[src/rtl/spi_cmd_sequencer_if.sv]
// Bundle of the command, response and SPI-driver signals of spi_cmd_sequencer.
//
// Handshake rule for the cmd_* and rsp_* channels: a transfer happens on a
// rising clk edge where both valid and ready are 1. The producer holds its
// payload stable while valid is 1 and it has not yet seen ready.
interface spi_cmd_sequencer_if #(
  parameter int PACKAGE_SIZE = 8
);
  logic                    cmd_valid;
  logic                    cmd_ready;
  logic                    cmd_rw;
  logic [PACKAGE_SIZE-2:0] cmd_addr;
  logic [PACKAGE_SIZE-1:0] cmd_data;

  logic                    rsp_valid;
  logic                    rsp_ready;
  logic [PACKAGE_SIZE-2:0] rsp_addr;
  logic [PACKAGE_SIZE-1:0] rsp_data;

  logic                    spi_rw_op;
  logic [PACKAGE_SIZE-2:0] spi_addr;
  logic [PACKAGE_SIZE-1:0] spi_data;
  logic                    spi_send;
  logic                    spi_busy;
  logic                    spi_data_ready;
  logic [PACKAGE_SIZE-1:0] spi_data_out;

  // Sequencer side.
  modport master (
    input  cmd_valid, cmd_rw, cmd_addr, cmd_data,
    output cmd_ready,
    output rsp_valid, rsp_addr, rsp_data,
    input  rsp_ready,
    output spi_rw_op, spi_addr, spi_data, spi_send,
    input  spi_busy, spi_data_ready, spi_data_out
  );

  // Environment side: command source, response sink and SPI driver.
  modport slave (
    output cmd_valid, cmd_rw, cmd_addr, cmd_data,
    input  cmd_ready,
    input  rsp_valid, rsp_addr, rsp_data,
    output rsp_ready,
    input  spi_rw_op, spi_addr, spi_data, spi_send,
    output spi_busy, spi_data_ready, spi_data_out
  );
endinterface

[src/rtl/spi_cmd_sequencer.sv]
// Queues register read/write commands and plays them one at a time into an
// SPI driver, returning read results on a response channel. Every wait on the
// driver is bounded by a timer; an expired wait drops the command and raises
// a sticky error flag.
module spi_cmd_sequencer #(
  parameter int PACKAGE_SIZE = 8,
  parameter int DEPTH        = 4,
  parameter int TIMEOUT      = 64
) (
  input  logic                   clk,
  input  logic                   rst,
  spi_cmd_sequencer_if.master    bus,
  output logic [$clog2(DEPTH):0] level,
  output logic                   timeout_err,
  input  logic                   err_clr,
  output logic                   idle,
  output logic [1:0]             o_dbg_state
);

  localparam int AW = $clog2(DEPTH);
  localparam int FW = 2 * PACKAGE_SIZE;      // {rw, addr, data}
  localparam int TW = $clog2(TIMEOUT) + 1;
  localparam logic [AW:0]   LVL_FULL  = (AW+1)'(DEPTH);
  localparam logic [TW-1:0] TIMER_END = TW'(TIMEOUT - 1);

  typedef enum logic [1:0] {
    ST_IDLE    = 2'd0,
    ST_LAUNCH  = 2'd1,
    ST_ACTIVE  = 2'd2,
    ST_CAPTURE = 2'd3
  } state_t;

  state_t r_state;
  state_t w_state_nxt;

  logic [FW-1:0]           r_mem [DEPTH];
  logic [AW-1:0]           r_wr_ptr;
  logic [AW-1:0]           r_rd_ptr;
  logic [AW:0]             r_level;

  logic [TW-1:0]           r_timer;
  logic                    r_spi_rw;
  logic [PACKAGE_SIZE-2:0] r_spi_addr;
  logic [PACKAGE_SIZE-1:0] r_spi_data;
  logic                    r_spi_send;
  logic                    r_rsp_valid;
  logic [PACKAGE_SIZE-2:0] r_rsp_addr;
  logic [PACKAGE_SIZE-1:0] r_rsp_data;
  logic                    r_timeout_err;

  logic                    w_push;
  logic                    w_launch;
  logic                    w_busy_seen;
  logic                    w_capture;
  logic                    w_timeout;
  logic                    w_timer_clr;
  logic                    w_timer_inc;
  logic                    w_timer_exp;
  logic [FW-1:0]           w_head;

  assign w_push      = bus.cmd_valid && bus.cmd_ready;
  assign w_head      = r_mem[r_rd_ptr];
  assign w_timer_exp = (r_timer == TIMER_END);

  assign bus.cmd_ready = (r_level != LVL_FULL);
  assign bus.rsp_valid = r_rsp_valid;
  assign bus.rsp_addr  = r_rsp_addr;
  assign bus.rsp_data  = r_rsp_data;
  assign bus.spi_rw_op = r_spi_rw;
  assign bus.spi_addr  = r_spi_addr;
  assign bus.spi_data  = r_spi_data;
  assign bus.spi_send  = r_spi_send;

  assign level       = r_level;
  assign timeout_err = r_timeout_err;
  assign idle        = (r_state == ST_IDLE) && (r_level == '0);
  assign o_dbg_state = r_state;

  // Command storage; the array itself needs no reset because the pointers guard it.
  always_ff @(posedge clk) begin
    if (w_push) r_mem[r_wr_ptr] <= {bus.cmd_rw, bus.cmd_addr, bus.cmd_data};
  end

  // FIFO pointers and occupancy; a pop is a launch out of IDLE.
  always_ff @(posedge clk or posedge rst) begin
    if (rst) begin
      r_wr_ptr <= '0;
      r_rd_ptr <= '0;
      r_level  <= '0;
    end else begin
      if (w_push)   r_wr_ptr <= r_wr_ptr + AW'(1);
      if (w_launch) r_rd_ptr <= r_rd_ptr + AW'(1);
      case ({w_push, w_launch})
        2'b10:   r_level <= r_level + (AW+1)'(1);
        2'b01:   r_level <= r_level - (AW+1)'(1);
        default: r_level <= r_level;
      endcase
    end
  end

  // FSM state register.
  always_ff @(posedge clk or posedge rst) begin
    if (rst) r_state <= ST_IDLE;
    else     r_state <= w_state_nxt;
  end

  // FSM next state and per-cycle actions; the timer only runs while waiting on the driver.
  always_comb begin
    w_state_nxt = r_state;
    w_launch    = 1'b0;
    w_busy_seen = 1'b0;
    w_capture   = 1'b0;
    w_timeout   = 1'b0;
    w_timer_clr = 1'b0;
    w_timer_inc = 1'b0;
    case (r_state)
      ST_IDLE: begin
        if (r_level != '0) begin
          w_launch    = 1'b1;
          w_timer_clr = 1'b1;
          w_state_nxt = ST_LAUNCH;
        end
      end
      ST_LAUNCH: begin
        if (bus.spi_busy) begin
          w_busy_seen = 1'b1;
          w_timer_clr = 1'b1;
          w_state_nxt = ST_ACTIVE;
        end else if (w_timer_exp) begin
          w_timeout   = 1'b1;
          w_timer_clr = 1'b1;
          w_state_nxt = ST_IDLE;
        end else begin
          w_timer_inc = 1'b1;
        end
      end
      ST_ACTIVE: begin
        if (!bus.spi_busy) begin
          if (r_spi_rw) begin
            w_timer_clr = 1'b1;
            w_state_nxt = ST_CAPTURE;
          end else begin
            w_state_nxt = ST_IDLE;
          end
        end else if (w_timer_exp) begin
          w_timeout   = 1'b1;
          w_timer_clr = 1'b1;
          w_state_nxt = ST_IDLE;
        end else begin
          w_timer_inc = 1'b1;
        end
      end
      ST_CAPTURE: begin
        // Data present but response slot still occupied: stall without counting.
        if (bus.spi_data_ready) begin
          if (!r_rsp_valid || bus.rsp_ready) begin
            w_capture   = 1'b1;
            w_state_nxt = ST_IDLE;
          end
        end else if (w_timer_exp) begin
          w_timeout   = 1'b1;
          w_timer_clr = 1'b1;
          w_state_nxt = ST_IDLE;
        end else begin
          w_timer_inc = 1'b1;
        end
      end
      default: w_state_nxt = ST_IDLE;
    endcase
  end

  // Wait timer.
  always_ff @(posedge clk or posedge rst) begin
    if (rst)              r_timer <= '0;
    else if (w_timer_clr) r_timer <= '0;
    else if (w_timer_inc) r_timer <= r_timer + TW'(1);
  end

  // SPI driver outputs: loaded at launch, held until the next launch.
  always_ff @(posedge clk or posedge rst) begin
    if (rst) begin
      r_spi_rw   <= 1'b0;
      r_spi_addr <= '0;
      r_spi_data <= '0;
      r_spi_send <= 1'b0;
    end else if (w_launch) begin
      r_spi_rw   <= w_head[FW-1];
      r_spi_addr <= w_head[FW-2 -: (PACKAGE_SIZE-1)];
      r_spi_data <= w_head[PACKAGE_SIZE-1:0];
      r_spi_send <= 1'b1;
    end else if (w_busy_seen || w_timeout) begin
      r_spi_send <= 1'b0;
    end
  end

  // Response register; a capture in the same cycle as a consume keeps valid high.
  always_ff @(posedge clk or posedge rst) begin
    if (rst) begin
      r_rsp_valid <= 1'b0;
      r_rsp_addr  <= '0;
      r_rsp_data  <= '0;
    end else if (w_capture) begin
      r_rsp_valid <= 1'b1;
      r_rsp_addr  <= r_spi_addr;
      r_rsp_data  <= bus.spi_data_out;
    end else if (r_rsp_valid && bus.rsp_ready) begin
      r_rsp_valid <= 1'b0;
    end
  end

  // Sticky timeout flag; a new timeout beats a simultaneous clear.
  always_ff @(posedge clk or posedge rst) begin
    if (rst)            r_timeout_err <= 1'b0;
    else if (w_timeout) r_timeout_err <= 1'b1;
    else if (err_clr)   r_timeout_err <= 1'b0;
  end

endmodule
[src/flat_wrapper.sv]
// flat-port wrapper written by rule: the top's interface ports become plain ports
module spi_cmd_sequencer_flat 
#(
  parameter int PACKAGE_SIZE = 8,
  parameter int DEPTH        = 4,
  parameter int TIMEOUT      = 64
)
  (clk, rst, level, timeout_err, err_clr, idle, o_dbg_state, bus_cmd_valid, bus_cmd_rw, bus_cmd_addr, bus_cmd_data, bus_cmd_ready, bus_rsp_valid, bus_rsp_addr, bus_rsp_data, bus_rsp_ready, bus_spi_rw_op, bus_spi_addr, bus_spi_data, bus_spi_send, bus_spi_busy, bus_spi_data_ready, bus_spi_data_out);
  spi_cmd_sequencer_if #(.PACKAGE_SIZE(PACKAGE_SIZE)) bus_i ();
  input  logic clk;
  input  logic rst;
  output logic [$clog2(DEPTH):0] level;
  output logic timeout_err;
  input  logic err_clr;
  output logic idle;
  output logic [1:0] o_dbg_state;
  input wire logic [$bits(bus_i.cmd_valid)-1:0] bus_cmd_valid;
  input wire logic [$bits(bus_i.cmd_rw)-1:0] bus_cmd_rw;
  input wire logic [$bits(bus_i.cmd_addr)-1:0] bus_cmd_addr;
  input wire logic [$bits(bus_i.cmd_data)-1:0] bus_cmd_data;
  output wire logic [$bits(bus_i.cmd_ready)-1:0] bus_cmd_ready;
  output wire logic [$bits(bus_i.rsp_valid)-1:0] bus_rsp_valid;
  output wire logic [$bits(bus_i.rsp_addr)-1:0] bus_rsp_addr;
  output wire logic [$bits(bus_i.rsp_data)-1:0] bus_rsp_data;
  input wire logic [$bits(bus_i.rsp_ready)-1:0] bus_rsp_ready;
  output wire logic [$bits(bus_i.spi_rw_op)-1:0] bus_spi_rw_op;
  output wire logic [$bits(bus_i.spi_addr)-1:0] bus_spi_addr;
  output wire logic [$bits(bus_i.spi_data)-1:0] bus_spi_data;
  output wire logic [$bits(bus_i.spi_send)-1:0] bus_spi_send;
  input wire logic [$bits(bus_i.spi_busy)-1:0] bus_spi_busy;
  input wire logic [$bits(bus_i.spi_data_ready)-1:0] bus_spi_data_ready;
  input wire logic [$bits(bus_i.spi_data_out)-1:0] bus_spi_data_out;
  assign bus_i.cmd_valid = bus_cmd_valid;
  assign bus_i.cmd_rw = bus_cmd_rw;
  assign bus_i.cmd_addr = bus_cmd_addr;
  assign bus_i.cmd_data = bus_cmd_data;
  assign bus_cmd_ready = bus_i.cmd_ready;
  assign bus_rsp_valid = bus_i.rsp_valid;
  assign bus_rsp_addr = bus_i.rsp_addr;
  assign bus_rsp_data = bus_i.rsp_data;
  assign bus_i.rsp_ready = bus_rsp_ready;
  assign bus_spi_rw_op = bus_i.spi_rw_op;
  assign bus_spi_addr = bus_i.spi_addr;
  assign bus_spi_data = bus_i.spi_data;
  assign bus_spi_send = bus_i.spi_send;
  assign bus_i.spi_busy = bus_spi_busy;
  assign bus_i.spi_data_ready = bus_spi_data_ready;
  assign bus_i.spi_data_out = bus_spi_data_out;
  spi_cmd_sequencer #(.PACKAGE_SIZE(PACKAGE_SIZE), .DEPTH(DEPTH), .TIMEOUT(TIMEOUT)) u_core (.clk(clk), .rst(rst), .bus(bus_i), .level(level), .timeout_err(timeout_err), .err_clr(err_clr), .idle(idle), .o_dbg_state(o_dbg_state));
endmodule
[config.mk]
export PLATFORM = ihp-sg13g2
export DESIGN_NAME = spi_cmd_sequencer_flat
export DESIGN_NICKNAME = d
export VERILOG_FILES = /design/src/rtl/spi_cmd_sequencer_if.sv /design/src/rtl/spi_cmd_sequencer.sv /design/src/flat_wrapper.sv
export SDC_FILE = /design/constraint.sdc
export NUM_CORES = 1
export LEC_CHECK = 0
export ABC_AREA = 1
export ABC_CLOCK_PERIOD_IN_PS = 1330
export BUFFER_PORTS_ARGS = -buffer_cell sg13g2_buf_2
export CELL_PAD_IN_SITES_DETAIL_PLACEMENT = 1
export CELL_PAD_IN_SITES_GLOBAL_PLACEMENT = 1
export CORE_MARGIN = 25
export CORE_UTILIZATION = 42
export DETAILED_ROUTE_END_ITERATION = 6
export PLACE_DENSITY_LB_ADDON = 0.1
export SLEW_MARGIN = 10
export SYNTH_ARGS = -nofsm -noshare
export SYNTH_HDL_FRONTEND = slang
export SYNTH_SLANG_ARGS = --single-unit
[constraint.sdc]
create_clock -name clk -period 1.33 [get_ports clk]
set_input_delay 0.266 -clock clk [delete_from_list [all_inputs] [get_ports clk]]
set_output_delay 0.266 -clock clk [all_outputs]
set_load 0.005 [all_outputs]
## Word level (Yosys, flattened, before mapping)

Memory sizes are Yosys's and may differ from the RTL's. A register that Yosys moved wholly into a read port is not among the register bits.
Cells that the tools add are included.

- Logic and storage cells: 80
- Register bits after elaboration: 34
- Input port bits: 31
- Bits in latches: 0
- Memories kept: 1
- Memory bits (writable): 64
- Bits in read-only memories: 0
- Output and inout bits: 41

- Add/sub/neg operators: 5
- Magnitude comparators: 0
- Mux-type cells: 40
- Shift-type cells: 0
- $mul: 0
- Equal/unequal tests: 9
- Reduce and logical (&&, ||, !) cells: 15
- Bitwise operators: 0
- Div/mod/pow operators: 0

Memory list:

| name | words | bits a word | rd ports | clocked after memory_dff | write ports | RTL line | text |
|---|---|---|---|---|---|---|---|
| u_core.r_mem | 4 | 16 | 1 | 1 | 1 | spi_cmd_sequencer.sv:36 | `logic [FW-1:0] r_mem [DEPTH];` |

Operators with widths:

| cell | number |
|---|---|
| 2-to-1 mux 1 bit | 26 |
| 2-to-1 mux 2 bit | 7 |
| 2-to-1 mux 7 bit | 2 |
| nonzero test 2 bit | 5 |
| case mux 2 bit (4 select lines) | 1 |
| adder 7 x 1 -> 7 bit, second input constant | 1 |
| equality test 7 x 6 -> 1 bit, second input constant | 1 |
| equality test 2 bit, second input constant | 3 |
| case mux 1 bit (3 select lines) | 2 |
| case mux 3 bit (2 select lines) | 1 |
| adder 2 x 1 -> 2 bit, second input constant | 2 |
| equality test 2 x 1 -> 1 bit, second input constant | 2 |
| case mux 1 bit (4 select lines) | 1 |
| adder 3 x 1 -> 3 bit, second input constant | 1 |
| logical AND 1 bit | 3 |
| zero test 3 bit | 1 |
| inequality test 3 x 2 -> 1 bit, second input constant | 1 |
| inequality test 3 bit, second input constant | 1 |
| nonzero test 3 bit | 1 |
| subtractor 3 x 1 -> 3 bit, second input constant | 1 |
| zero test 2 bit | 1 |
| logical OR 1 bit | 2 |
| inequality test 2 bit, second input constant | 1 |
| AND reduction 2 bit | 1 |
| zero test 1 bit | 1 |

## Logic depth before layout (Yosys ltp)

Gate-level depths: netlist of run 1.

- Depth after elaboration: 7
- Gate-level depth with buffers: 10
- Mapped depth without buffers: 9

## Least setup slack after synthesis of run 1

Ideal clock, no wire load.

- Path kind: reg-to-reg
- Start point: register u_core.r_state[1] (netlist: u_core.o_dbg_state[1])
- End point: register u_core.r_spi_data[0] (netlist: u_core.bus.spi_data[0]), read port of u_core.r_mem
- Data required time: 1208 ps
- Cell stages (with the launch flop): 7
- Path slack: 382 ps
- Path buffers: 2
- Library setup time: 122 ps
- Data arrival time: 826 ps
- Period minus slack after synthesis: 948 ps
- Cells stage by stage: dfrbpq_1 -> nor2_2 -> inv_1 -> a21oi_2 -> buf_8 -> buf_2 -> mux2_1

- Word-level cells in the longest chain between the ends: 2

RTL lines:

| element | RTL line | text |
|---|---|---|
| start: declaration | spi_cmd_sequencer.sv:33 | `state_t r_state;` |
| start signal: assignment | spi_cmd_sequencer.sv:104 | `else r_state <= w_state_nxt;` |
| zero test 2 bit | spi_cmd_sequencer.sv:116 | `case (r_state)` |
| 2-to-1 mux 1 bit | spi_cmd_sequencer.sv:116 |  |
| end: declaration | spi_cmd_sequencer.sv:44 | `logic [PACKAGE_SIZE-1:0] r_spi_data;` |

No other way between the ends.
A chain may end at the register's enable or synchronous reset.

## Final worst setup path of run 1

- Start point: register u_core.r_level[1] (netlist: u_core.level[1])
- End point: output idle

- Word-level cells in the longest chain between the ends: 2

RTL lines:

| element | RTL line | text |
|---|---|---|
| start: declaration | spi_cmd_sequencer.sv:39 | `logic [AW:0] r_level;` |
| start signal: assignment | spi_cmd_sequencer.sv:94 | `2'b10: r_level <= r_level + (AW+1)'(1);` |
| start signal: assignment | spi_cmd_sequencer.sv:95 | `2'b01: r_level <= r_level - (AW+1)'(1);` |
| start signal: assignment | spi_cmd_sequencer.sv:96 | `default: r_level <= r_level;` |
| zero test 3 bit | spi_cmd_sequencer.sv:76 | `assign idle = (r_state == ST_IDLE) && (r_level == '0);` |
| logical AND 1 bit | spi_cmd_sequencer.sv:76 |  |
| end: declaration | flat_wrapper.sv:15 | `output logic idle;` |

No other way between the ends.

==> results of run 1 <==
-- layout make-up --
cell class	count	area, sq um
tie	64	464
fill	1464	9790
clock inverter	14	76.2
clock buffer	49	1500
sequential	114	5580
multi-input combinational	347	3150
timing repair buffer	139	1220
inverter	64	359
-- stage by stage --
step / cells / hold WS, ns / area (sq um) / worst slack [ns]
after floorplan: 621 / 0.260 / 10000 / 0.382
after global placement: 721 / 0.274 / 10700 / 0.158
after detailed placement: 721 / 0.278 / 10700 / 0.108
after CTS: 784 / 0.0200 / 12300 / 0.0173
after global routing: 791 / 0.0249 / 12400 / -0.0421
final: 791 / 0.0388 / 12400 / 0.0728
-- synthesized netlist by cell type --
| cell | count |
|---|---|
| buf_8 | 8 |
| nand2_2 | 7 |
| buf_2 | 5 |
| buf_4 | 12 |
| inv_4 | 1 |
| o21ai_1 | 129 |
| and3_1 | 2 |
| tiehi | 1 |
| a21oi_1 | 21 |
| buf_1 | 7 |
| nand4_1 | 3 |
| and2_1 | 1 |
| xnor2_1 | 5 |
| dfrbpq_1 | 114 |
| nor2_2 | 5 |
| nand2_1 | 108 |
| inv_1 | 61 |
| nand2b_1 | 5 |
| nor3_1 | 2 |
| inv_2 | 2 |
| a21oi_2 | 1 |
| nor2_1 | 27 |
| xor2_1 | 2 |
| nand3_1 | 11 |
| mux2_1 | 18 |
-- registers in the layout, indices dropped and copies added, names as in the netlist --
signal                cells
u_core.r_wr_ptr           2
u_core.bus.spi_send       1
u_core.bus.rsp_addr       7
u_core.o_dbg_state        2
u_core.bus.spi_addr       7
u_core.bus.rsp_data       8
u_core.r_timer            7
u_core.bus.spi_rw_op      1
u_core.r_mem             64
u_core.r_rd_ptr           2
u_core.bus.rsp_valid      1
u_core.level              3
u_core.timeout_err        1
u_core.bus.spi_data       8
-- power by group --
part,switching [uW],internal (uW)
clock,1410,3590
sequential,555,6790
combinational,2080,1540
-- repair_timing --
| action | CTS | global route |
|---|---|---|
| gates cloned | 0 | 0 |
| setup buffers | 0 | 7 |
| endpoints found under the setup margin | 1 | 13 |
| gates resized for setup | 1 | 3 |
| pin swaps | 1 | 3 |
-- worst register-to-register path: stages, from the launching register on --
cell      delay (ns)
dfrbpq_1        0.22
nor2_2          0.09
buf_1           0.09
nand2_2         0.04
nand2_2         0.09
nor2_2          0.12
nand2_2         0.17
buf_1           0.18
nand2_1         0.07
o21ai_1         0.06
-- logic make-up (layout without fill, tap and decap cells) --
| logic type | count (synthesis) | after routing | share of synthesized area (%) |
|---|---|---|---|
| flip-flops | 114 | 114 | 58.5 |
| multiplexers | 18 | 18 | 3.42 |
| other | 1 | 64 | 0.0760 |
| XOR/XNOR | 7 | 7 | 1.06 |
| AO/OA/AOI/OAI | 151 | 151 | 14.4 |
| AND/OR/NAND/NOR | 171 | 171 | 14.0 |
| buffers and inverters | 96 | 266 | 8.55 |
-- layer usage --
metal   routed length (microns)  share of wire [%]  vias to the layer above
Metal3                     9160                 47                       27
Metal2                    10300                 53                     2025
Metal1                        -                  -                     2298
Metal4                      126               0.64                        0
Metal5                        0                  0                        -
-- cells in the final DEF (no fill, tap or decap), drive strengths merged, types with 2 or more instances in the layout --
master,instances
buf,188
nor3,2
and3,2
nand4,3
a21oi,22
nor2,32
nand2,115
inv,78
xor2,2
xnor2,5
mux2,18
tiehi,64
dfrbpq,114
nand2b,5
o21ai,129
nand3,11
-- path summary, 6_finish.rpt --
check | from | cells after the start | to
max in group asynchronous | rst | 4 | u_core.r_rd_ptr[1]$_DFFE_PP0P_
min in group asynchronous | rst | 2 | u_core.bus.rsp_data[2]$_DFFE_PP0P_
worst min-delay path | err_clr | 2 | u_core.timeout_err$_DFFE_PP0P_
worst min register to register | u_core.r_rd_ptr[1]$_DFFE_PP0P_ | 1 | u_core.r_rd_ptr[1]$_DFFE_PP0P_
worst max-delay path | u_core.level[1]$_DFFE_PP0P_ | 4 | idle
worst max register to register | u_core.level[1]$_DFFE_PP0P_ | 9 | u_core.r_mem[1][11]$_DFFE_PP_
==> results.sh, run 1 <==
export IMPL_portBuffers=71
export IMPL_n_antenna_cell=0
export IMPL_vias=4350
export IMPL_grt_total_usage_pct=6.68
export IMPL_slew_viol_final=0
export IMPL_worst_path_max_fanout=5
export IMPL_required_ns=1.06
export IMPL_grt_max_degree=17
export IMPL_die_h_microns=201
export IMPL_drtPass1Iterations=4
export IMPL_use_metal3_pct=11.2
export IMPL_grt_ovfl_total=0
export IMPL_cts_tree="done"
export IMPL_skew_ns=0.00526
export IMPL_criticalPathCategory="reg2out"
export IMPL_post_drt_wl_per_cell_microns=24.7
export IMPL_clock_sinks=114
export IMPL_ys_warn_count=1
export IMPL_ys_ff_latch=114
export IMPL_grt_metal4_usage_pct=0
export IMPL_hp_class="in2reg"
export IMPL_clkTransAtPathRegs_ns=0.02
export IMPL_worstPathArrival_ns=0.99
export IMPL_ctsLongestPathBuffers=3
export IMPL_nets=810
export IMPL_syn_area_per_cell_sq_um=17.1
export IMPL_rsz0062_at_grt="yes"
export IMPL_violations="fanout limit"
export IMPL_slew_headroom_pct=89.7
export IMPL_cts_root_buffer="buf_8"
export IMPL_grt_pass1_vias=4654
export IMPL_maxCapViolations=0
export IMPL_io_pins=72
export IMPL_drc=0
export IMPL_max_freq_ghz=0.795
export IMPL_hold_violations=0
export IMPL_cts_hold_buf=0
export IMPL_htreeDepth=5
export IMPL_worstPathCellList="nor2_2 -> nand2_1 -> nor2_2 -> buf_2"
export IMPL_ys_top_cells_by_area="dfrbpq_1 58%, o21ai_1 12%, nand2_1 8.2%, inv_1 3.5%, mux2_1 3.4%"
export IMPL_yosysSeqAreaShare_pct=58.5
export IMPL_grt_pass1_wl_microns=30500
export IMPL_antenna_found_initial=0
export IMPL_timing_critical_path_buf_inv=1
export IMPL_worst_path_max_delay_cell="dfrbpq_1"
export IMPL_die_area_sq_um=40300
export IMPL_clk_latency_ns=0.37
export IMPL_worst_slew_pin_transition_ns=0.258
export IMPL_synthCells=558
export IMPL_viasPerCell=5.50
export IMPL_finalWirelength_microns=19600
export IMPL_cp_top_family="simple AND/OR/NAND/NOR gates"
export IMPL_rows=39
export IMPL_ant_nets=0
export IMPL_ys_types=25
export IMPL_area_growth_pct=29.4
export IMPL_min_period_ns=1.26
export IMPL_die_width_microns=201
export IMPL_drv_fanout=1
export IMPL_gp_congestion=0.525
export IMPL_post_route_util_pct=55.8
export IMPL_status="finished, violations left"
export IMPL_p_leak_uw=0.621
export IMPL_setup_tns_ns=0
export IMPL_setup_viol=0
export IMPL_p_per_area_nw_per_um2=1290
export IMPL_p_total_uw=16000
export IMPL_timing_final_crit_share_pct=94.5
export IMPL_tap_cell_count=0
export IMPL_cpPeakStageDelay_ns=0.21
export IMPL_core_area_sq_um=22100
export IMPL_start_kind="flop"
export IMPL_synth_top_area_cell="dfrbpq_1"
export IMPL_grtUsagemetal2_pct=16.0
export IMPL_synth_top_cell_area_share_pct=58.5
export IMPL_hpwl_microns=14500
export IMPL_ir_worst_vdd_v=0.0149
export IMPL_r2r_slack_ns=0.07
export IMPL_top_usage_layer="Metal2"
export IMPL_initial_core_util_pct=43.1
export IMPL_netlist_area_sq_um=9550
export IMPL_worst_path_most_repeated_cell="nor2_2"
export IMPL_crit_path_end_kind="output pin"
export IMPL_drt_iter0_markers=196
export IMPL_cts_buffers=49
export IMPL_drive_above_1_share_pct=19.0
(Power assumes the default switching activity.)
==> inputs of run 2 (changes only) <==
ABC_CLOCK_PERIOD_IN_PS = 1000   (was 1330)
HOLD_SLACK_MARGIN = 0.02   (was not set)
SETUP_SLACK_MARGIN = 0.3   (was not set)
clock period = 1 ns   (was 1.33 ns; I/O delays follow)
==> results.sh, run 2 (synthesis gave the netlist of run 1 again) <==
export IMPL_status="finished, violations left"
export IMPL_violations="fanout limit, setup timing"
export IMPL_portBuffers=71
export IMPL_timing_rr_start="u_core.level[1]$_DFFE_PP0P_"
export IMPL_viasPerCell=5.88
export IMPL_p_int_uw=18300
export IMPL_worst_path_most_repeated_cell="buf_1"
export IMPL_max_freq_ghz=0.828
export IMPL_largest_reg_flops=64
export IMPL_io_pins=72
export IMPL_skew_ns=0.0106
export IMPL_clock_sinks=114
export IMPL_timing_rr_end="u_core.o_dbg_state[0]$_DFFE_PP0P_"
export IMPL_pwr_share_comb_pct=33.8
export IMPL_grt_ovfl_total=0
export IMPL_die_h_microns=201
export IMPL_nets=928
export IMPL_htreeDepth=5
export IMPL_dp_cells=733
export IMPL_slew_viol_final=0
export IMPL_cts_root_buffer="buf_8"
export IMPL_finalWirelength_microns=30000
export IMPL_p_switching_uw=7140
export IMPL_ant_nets=0
export IMPL_worst_slew_pin_transition_ns=0.248
export IMPL_clk_latency_ns=0.37
export IMPL_maxCapViolations=0
export IMPL_grt_pass1_vias=5200
export IMPL_hold_depth=2
export IMPL_final_cells=909
export IMPL_holdPathEnd="u_core.bus.rsp_data[4]$_DFFE_PP0P_"
export IMPL_drtPass1Iterations=4
export IMPL_ctsLongestPathBuffers=3
export IMPL_worst_path_max_delay_cell="dfrbpq_2"
export IMPL_criticalPathCategory="reg2reg"
export IMPL_core_area_sq_um=22100
export IMPL_rr_worst_depth=12
export IMPL_clkTransAtPathRegs_ns=0.03
export IMPL_die_area_sq_um=40300
export IMPL_start_kind="flop"
export IMPL_final_common_cell="o21ai_1"
export IMPL_hpwl_microns=14900
export IMPL_worstPathArrival_ns=1.44
export IMPL_cp_top_family="buffers and inverters"
export IMPL_n_antenna_cell=0
export IMPL_p_sw_share_pct=28.0
export IMPL_initial_core_util_pct=43.1
export IMPL_timing_critical_path_buf_inv=6
export IMPL_tap_cell_count=0
export IMPL_setup_viol=102
export IMPL_grt_pass1_wl_microns=36800
export IMPL_p_per_area_nw_per_um2=1700
export IMPL_rows=39
export IMPL_worst_path_max_fanout=2
export IMPL_hold_violations=0
export IMPL_drv_fanout=1
export IMPL_post_route_util_pct=67.5
export IMPL_startpoint="u_core.level[1]$_DFFE_PP0P_"
export IMPL_cts_buffers=49
export IMPL_post_drt_wl_per_cell_microns=33.0
export IMPL_p_leak_uw=0.494
export IMPL_grt_max_degree=17
export IMPL_cpPeakStageDelay_ns=0.19
export IMPL_drc=0
export IMPL_p_clk_share_pct=26.7
export IMPL_worst_slack_ns=-0.207
export IMPL_worstPathCellList="nor2_2 -> buf_2 -> nand2_2 -> nor2_2 -> buf_1 -> buf_1 -> buf_1 -> buf_1 -> buf_2 -> nand2b_1 -> nor3_2 -> a21oi_1"
export IMPL_area_growth_pct=56.5
export IMPL_sequentialPowerShare_pct=39.5
export IMPL_slew_headroom_pct=90.1
export IMPL_cts_tree="done"
export IMPL_die_width_microns=201
export IMPL_worstHoldStart="bus_spi_data_out[4]"
export IMPL_drive_above_1_share_pct=32.7
export IMPL_grt_total_usage_pct=8.09
export IMPL_hp_class="in2reg"
export IMPL_required_ns=1.24
export IMPL_ir_worst_vdd_v=0.0331
export IMPL_antenna_found_initial=0
export IMPL_timing_final_crit_share_pct=121
export IMPL_num_fill_cells=1342
export IMPL_gp_congestion=0.533
export IMPL_vias=5343
export IMPL_crit_path_end_kind="flop"
export IMPL_drt_iter0_markers=385
export IMPL_r2r_slack_ns=-0.21
export IMPL_min_period_ns=1.21
export IMPL_mostFrequentLayoutCells="129 x o21ai_1, 105 x buf_1, 88 x dfrbpq_1, 81 x buf_2, 76 x buf_8"
export IMPL_top_register="u_core.r_mem"
export IMPL_rsz0062_at_grt="yes"
run 2: changes by cell type in the layout (fill, tap and decap cells not counted), moves of 4 or more:
cell and change:
nor2_1 -7, dfrbpq_2 +26, buf_2 +6, buf_16 +20
buf_1 +49, buf_8 +41, nand2_2 +42, nor2_2 +7
dlygate4sd3_1 +5, inv_1 -4, nand2_1 -42, dfrbpq_1 -26
run 2: area by class of cell:
cell class                      count  area, sq um  area share (%)
Clock buffer                       49         1500            10.1
Clock inverter                     14         76.2           0.510
Inverter                           64          381            2.55
Multi-Input combinational cell    347         3350            22.4
Sequential cell                   114         5630            37.7
Tie cell                           64          464            3.11
Timing Repair Buffer              257         3540            23.7
run 2: routing by layer:
| layer | up-vias | global-route usage (%) | wire [microns] |
|---|---|---|---|
| Metal1 | 2529 | - | - |
| Metal2 | 2644 | 20.9 | 16800 |
| Metal3 | 170 | 12.2 | 11900 |
| Metal4 | 0 | 0.133 | 1270 |
| Metal5 | - | 0 | 0 |
run 2: per-stage QoR:
stage / power, uW / area, sq um / TNS (ns) / setup WS, ns / hold WS (ns)
2_1_floorplan: 13300 / 10200 / 0 / 0.100 / 0.260
3_3_place_gp: 14900 / 11000 / -0.0509 / -0.0161 / 0.271
3_5_place_dp: 15100 / 11000 / -0.535 / -0.0772 / 0.281
4_1_cts: 23400 / 14000 / -6.63 / -0.130 / 0.0231
5_1_grt: 26600 / 15000 / -20.46 / -0.315 / 0.00625
6_report: 25500 / 15000 / -12.43 / -0.207 / 0.0380
run 2: worst max-delay path by stage:
stage | to | slack, ns | depth (start not counted)
floorplan | u_core.r_mem[0][12]$_DFFE_PP_ | 0.10 | 9
global placement | u_core.r_mem[2][11]$_DFFE_PP_ | -0.02 | 9
detailed placement | u_core.r_mem[2][8]$_DFFE_PP_ | -0.08 | 9
CTS | idle | -0.13 | 5
global route | u_core.o_dbg_state[0]$_DFFE_PP0P_ | -0.32 | 12
finish | u_core.o_dbg_state[0]$_DFFE_PP0P_ | -0.21 | 12
run 2: power by group through the flow:
stage	Clock [uW]	Sequential (uW)	Combinational, uW
2_1_floorplan	0	9640	3610
3_3_place_gp	0	9770	5100
3_5_place_dp	0	9810	5270
4_1_cts	6660	9780	6930
5_1_grt	7060	10200	9320
6_report	6790	10100	8610
run 2: timing repair:
item | 4_1_cts | 5_1_grt
hold buffers | 5 | 0
endpoints found under the hold margin | 5 | 0
resized for setup | 105 | 78
setup buffers | 65 | 43
setup endpoints to repair | 154 | 155
pin swaps | 12 | 15
gates cloned | 0 | 0
==> inputs of run 3 (changes only) <==
ABC_AREA = 0   (was 1)
CORE_UTILIZATION = 44   (was 42)
==> results.sh, run 3 <==
export IMPL_status="finished, violations left"
export IMPL_violations="fanout limit, setup timing"
export IMPL_ys_top_cells_by_count="114 x dfrbpq_1, 97 x mux2_1, 16 x mux4_1"
export IMPL_ys_warn_count=1
export IMPL_cts_tree="done"
export IMPL_synth_most_common_cell="dfrbpq_1"
export IMPL_portBuffers=71
export IMPL_slew_headroom_pct=90.9
export IMPL_largest_reg_flops=64
export IMPL_setup_tns_ns=-6.52
export IMPL_grt_ovfl_total=0
export IMPL_cp_top_family="buffers and inverters"
export IMPL_cts_buffers=49
export IMPL_synth_top_area_cell="dfrbpq_1"
export IMPL_initial_core_util_pct=44.9
export IMPL_ctsLongestPathBuffers=3
export IMPL_num_fill_cells=1145
export IMPL_worst_path_most_repeated_cell="buf_1"
export IMPL_vias=3757
export IMPL_ant_nets=0
export IMPL_crit_path_end_kind="flop"
export IMPL_rows=38
export IMPL_p_total_uw=24100
export IMPL_ys_top_cells_by_area="dfrbpq_1 60%, mux2_1 19%, mux4_1 6.5%, buf_16 1.9%, a21oi_1 1.3%"
export IMPL_metal2_length_microns=12100
export IMPL_gp_congestion=0.563
export IMPL_drc=0
export IMPL_grt_pass1_wl_microns=29300
export IMPL_n_antenna_cell=0
export IMPL_use_metal3_pct=10.3
export IMPL_worst_path_max_delay_cell="dfrbpq_2"
export IMPL_htreeDepth=5
export IMPL_metal4_wirelength_microns=180
export IMPL_top_usage_layer="Metal2"
export IMPL_grt_total_usage_pct=6.72
export IMPL_finalWirelength_microns=20400
export IMPL_drtPass1Iterations=4
export IMPL_tap_cell_count=0
export IMPL_start_kind="flop"
export IMPL_route_metal3_wl_microns=8130
export IMPL_drv_fanout=1
export IMPL_viasPerCell=5.57
export IMPL_p_per_area_nw_per_um2=1750
export IMPL_area_growth_pct=46.9
export IMPL_place_worst_setup_slack_ns=-0.126
export IMPL_dp_cells=521
export IMPL_criticalPathCategory="reg2reg"
export IMPL_ys_types=33
export IMPL_grtUsagemetal2_pct=17.3
export IMPL_cts_root_buffer="buf_8"
export IMPL_hpwl_microns=12600
export IMPL_top_register="u_core.r_mem"
export IMPL_synthCells=352
export IMPL_clk_latency_ns=0.36
export IMPL_nets=694
export IMPL_max_freq_ghz=0.841
export IMPL_die_area_sq_um=38400
export IMPL_drt_iter0_markers=181
export IMPL_antenna_found_initial=0
export IMPL_slew_viol_final=0
export IMPL_worst_path_max_fanout=3
export IMPL_clkTransAtPathRegs_ns=0.02
export IMPL_grt_pass1_vias=4066
export IMPL_cpPeakStageDelay_ns=0.18
export IMPL_die_width_microns=196
export IMPL_io_pins=72
export IMPL_p_leak_uw=0.517
export IMPL_ys_ff_latch=114
export IMPL_grt_max_degree=17
export IMPL_drive_above_1_share_pct=31.9
export IMPL_min_period_ns=1.19
export IMPL_synth_top_cell_area_share_pct=59.5
export IMPL_holdWs_ns=0.0556
export IMPL_yosysSeqAreaShare_pct=59.5
export IMPL_setup_viol=101
export IMPL_core_area_sq_um=20900
export IMPL_mostFrequentLayoutCells="97 x mux2_1, 92 x buf_1, 92 x dfrbpq_1, 76 x buf_2"
export IMPL_hold_violations=0
export IMPL_final_cells=675
export IMPL_hp_class="in2reg"
export IMPL_grt_metal4_usage_pct=0
export IMPL_worst_slew_pin_transition_ns=0.228
export IMPL_skew_ns=0.00467
export IMPL_timing_final_crit_share_pct=119
export IMPL_worst_slack_ns=-0.189
export IMPL_rsz0062_at_grt="yes"
export IMPL_timing_critical_path_buf_inv=7
export IMPL_die_h_microns=196
export IMPL_maxCapViolations=0
export IMPL_worstPathCellList="or2_1 -> buf_2 -> nor4_2 -> buf_1 -> buf_1 -> buf_1 -> buf_1 -> buf_1 -> buf_2 -> nor3_2 -> a21oi_1"
export IMPL_clock_sinks=114
export IMPL_worstPathArrival_ns=1.43
export IMPL_syn_area_per_cell_sq_um=26.7
export IMPL_final_common_cell="mux2_1"
export IMPL_post_drt_wl_per_cell_microns=30.2
export IMPL_synth_ff_type="dfrbpq_1"
export IMPL_netlist_area_sq_um=9380
export IMPL_required_ns=1.24
export IMPL_ir_worst_vdd_v=0.00976
## run 3: cell types whose count changed after synthesis, sizes merged, moves of 6 or more
cell / change
nand2: -107
nor2: -26
mux4: +16
mux2: +79
o21ai: -123
and2: +6
nand3: -7
a21oi: -7
inv: -57
## run 3: what timing repair did
action | in CTS | in global routing
resized for setup | 70 | 22
endpoints found under the hold margin | 7 | 4
endpoints found under the setup margin | 153 | 155
hold buffers | 7 | 4
pin swaps | 13 | 16
setup buffers | 53 | 27
## run 3: path summary, 6_finish.rpt
path,endpoint,cells past startpoint,startpoint,slack [ns]
max,u_core.o_dbg_state[1]$_DFFE_PP0P_,11,u_core.o_dbg_state[1]$_DFFE_PP0P_,-0.19
min,u_core.r_mem[0][1]$_DFFE_PP_,2,bus_cmd_data[1],0.06
max reg2reg,u_core.o_dbg_state[1]$_DFFE_PP0P_,11,u_core.o_dbg_state[1]$_DFFE_PP0P_,-0.19
min reg2reg,u_core.r_timer[6]$_DFFE_PP0P_,1,u_core.r_timer[6]$_DFFE_PP0P_,0.29
max in group asynchronous,u_core.bus.rsp_addr[0]$_DFFE_PP0P_,3,rst,0.62
min in group asynchronous,u_core.bus.rsp_data[7]$_DFFE_PP0P_,2,rst,0.08
## run 3: logic make-up (layout without fill, tap and decap cells)
family          Yosys count  in the layout  synth area share, %
flops                   114            114                 59.5
simple gates             59             59                 6.19
other cells               1             64               0.0773
compound gates           24             24                 2.53
xor+xnor                  6              6                0.928
buf+inv                  35            295                 5.51
mux                     113            113                 25.3
## run 3: layout make-up
| cell class | count | area, sq um | area share [%] |
|---|---|---|---|
| inverters | 7 | 43.5 | 0.316 |
| clock buffers | 49 | 1500 | 10.9 |
| flip-flops and latches | 114 | 5620 | 40.8 |
| multi-input cells | 202 | 3340 | 24.2 |
| clock inverters | 14 | 76.2 | 0.553 |
| tie cells | 64 | 464 | 3.37 |
| repair buffers | 225 | 2730 | 19.8 |
## run 3: per-layer routing
layer,part of all wire [%],vias up
Metal1,-,1954
Metal2,59,1765
Metal3,40,38
Metal4,0.88,0
Metal5,0,-
## run 3: through the flow
| stage | area (sq um) | util [%] |
|---|---|---|
| 2_1_floorplan | 10100 | - |
| 6_report | 13800 | 66.0 |
| 5_1_grt | 13800 | 66.0 |
| 4_1_cts | 13300 | 63.8 |
| 3_5_place_dp | 10700 | 51.3 |
| 3_3_place_gp | 10700 | 51.3 |
## run 3: worst reg2reg max path: cells and delay by family (launching register included)
kind,cells,stage delay [ns]
buf+inv,7,0.56
simple gates,3,0.27
flops,1,0.18
compound gates,1,0.07
## run 3: where the power goes
part	switching (uW)	internal, uW
logic	2590	4750
clock network	1890	4770
registers	800	9300
total	5270	18800
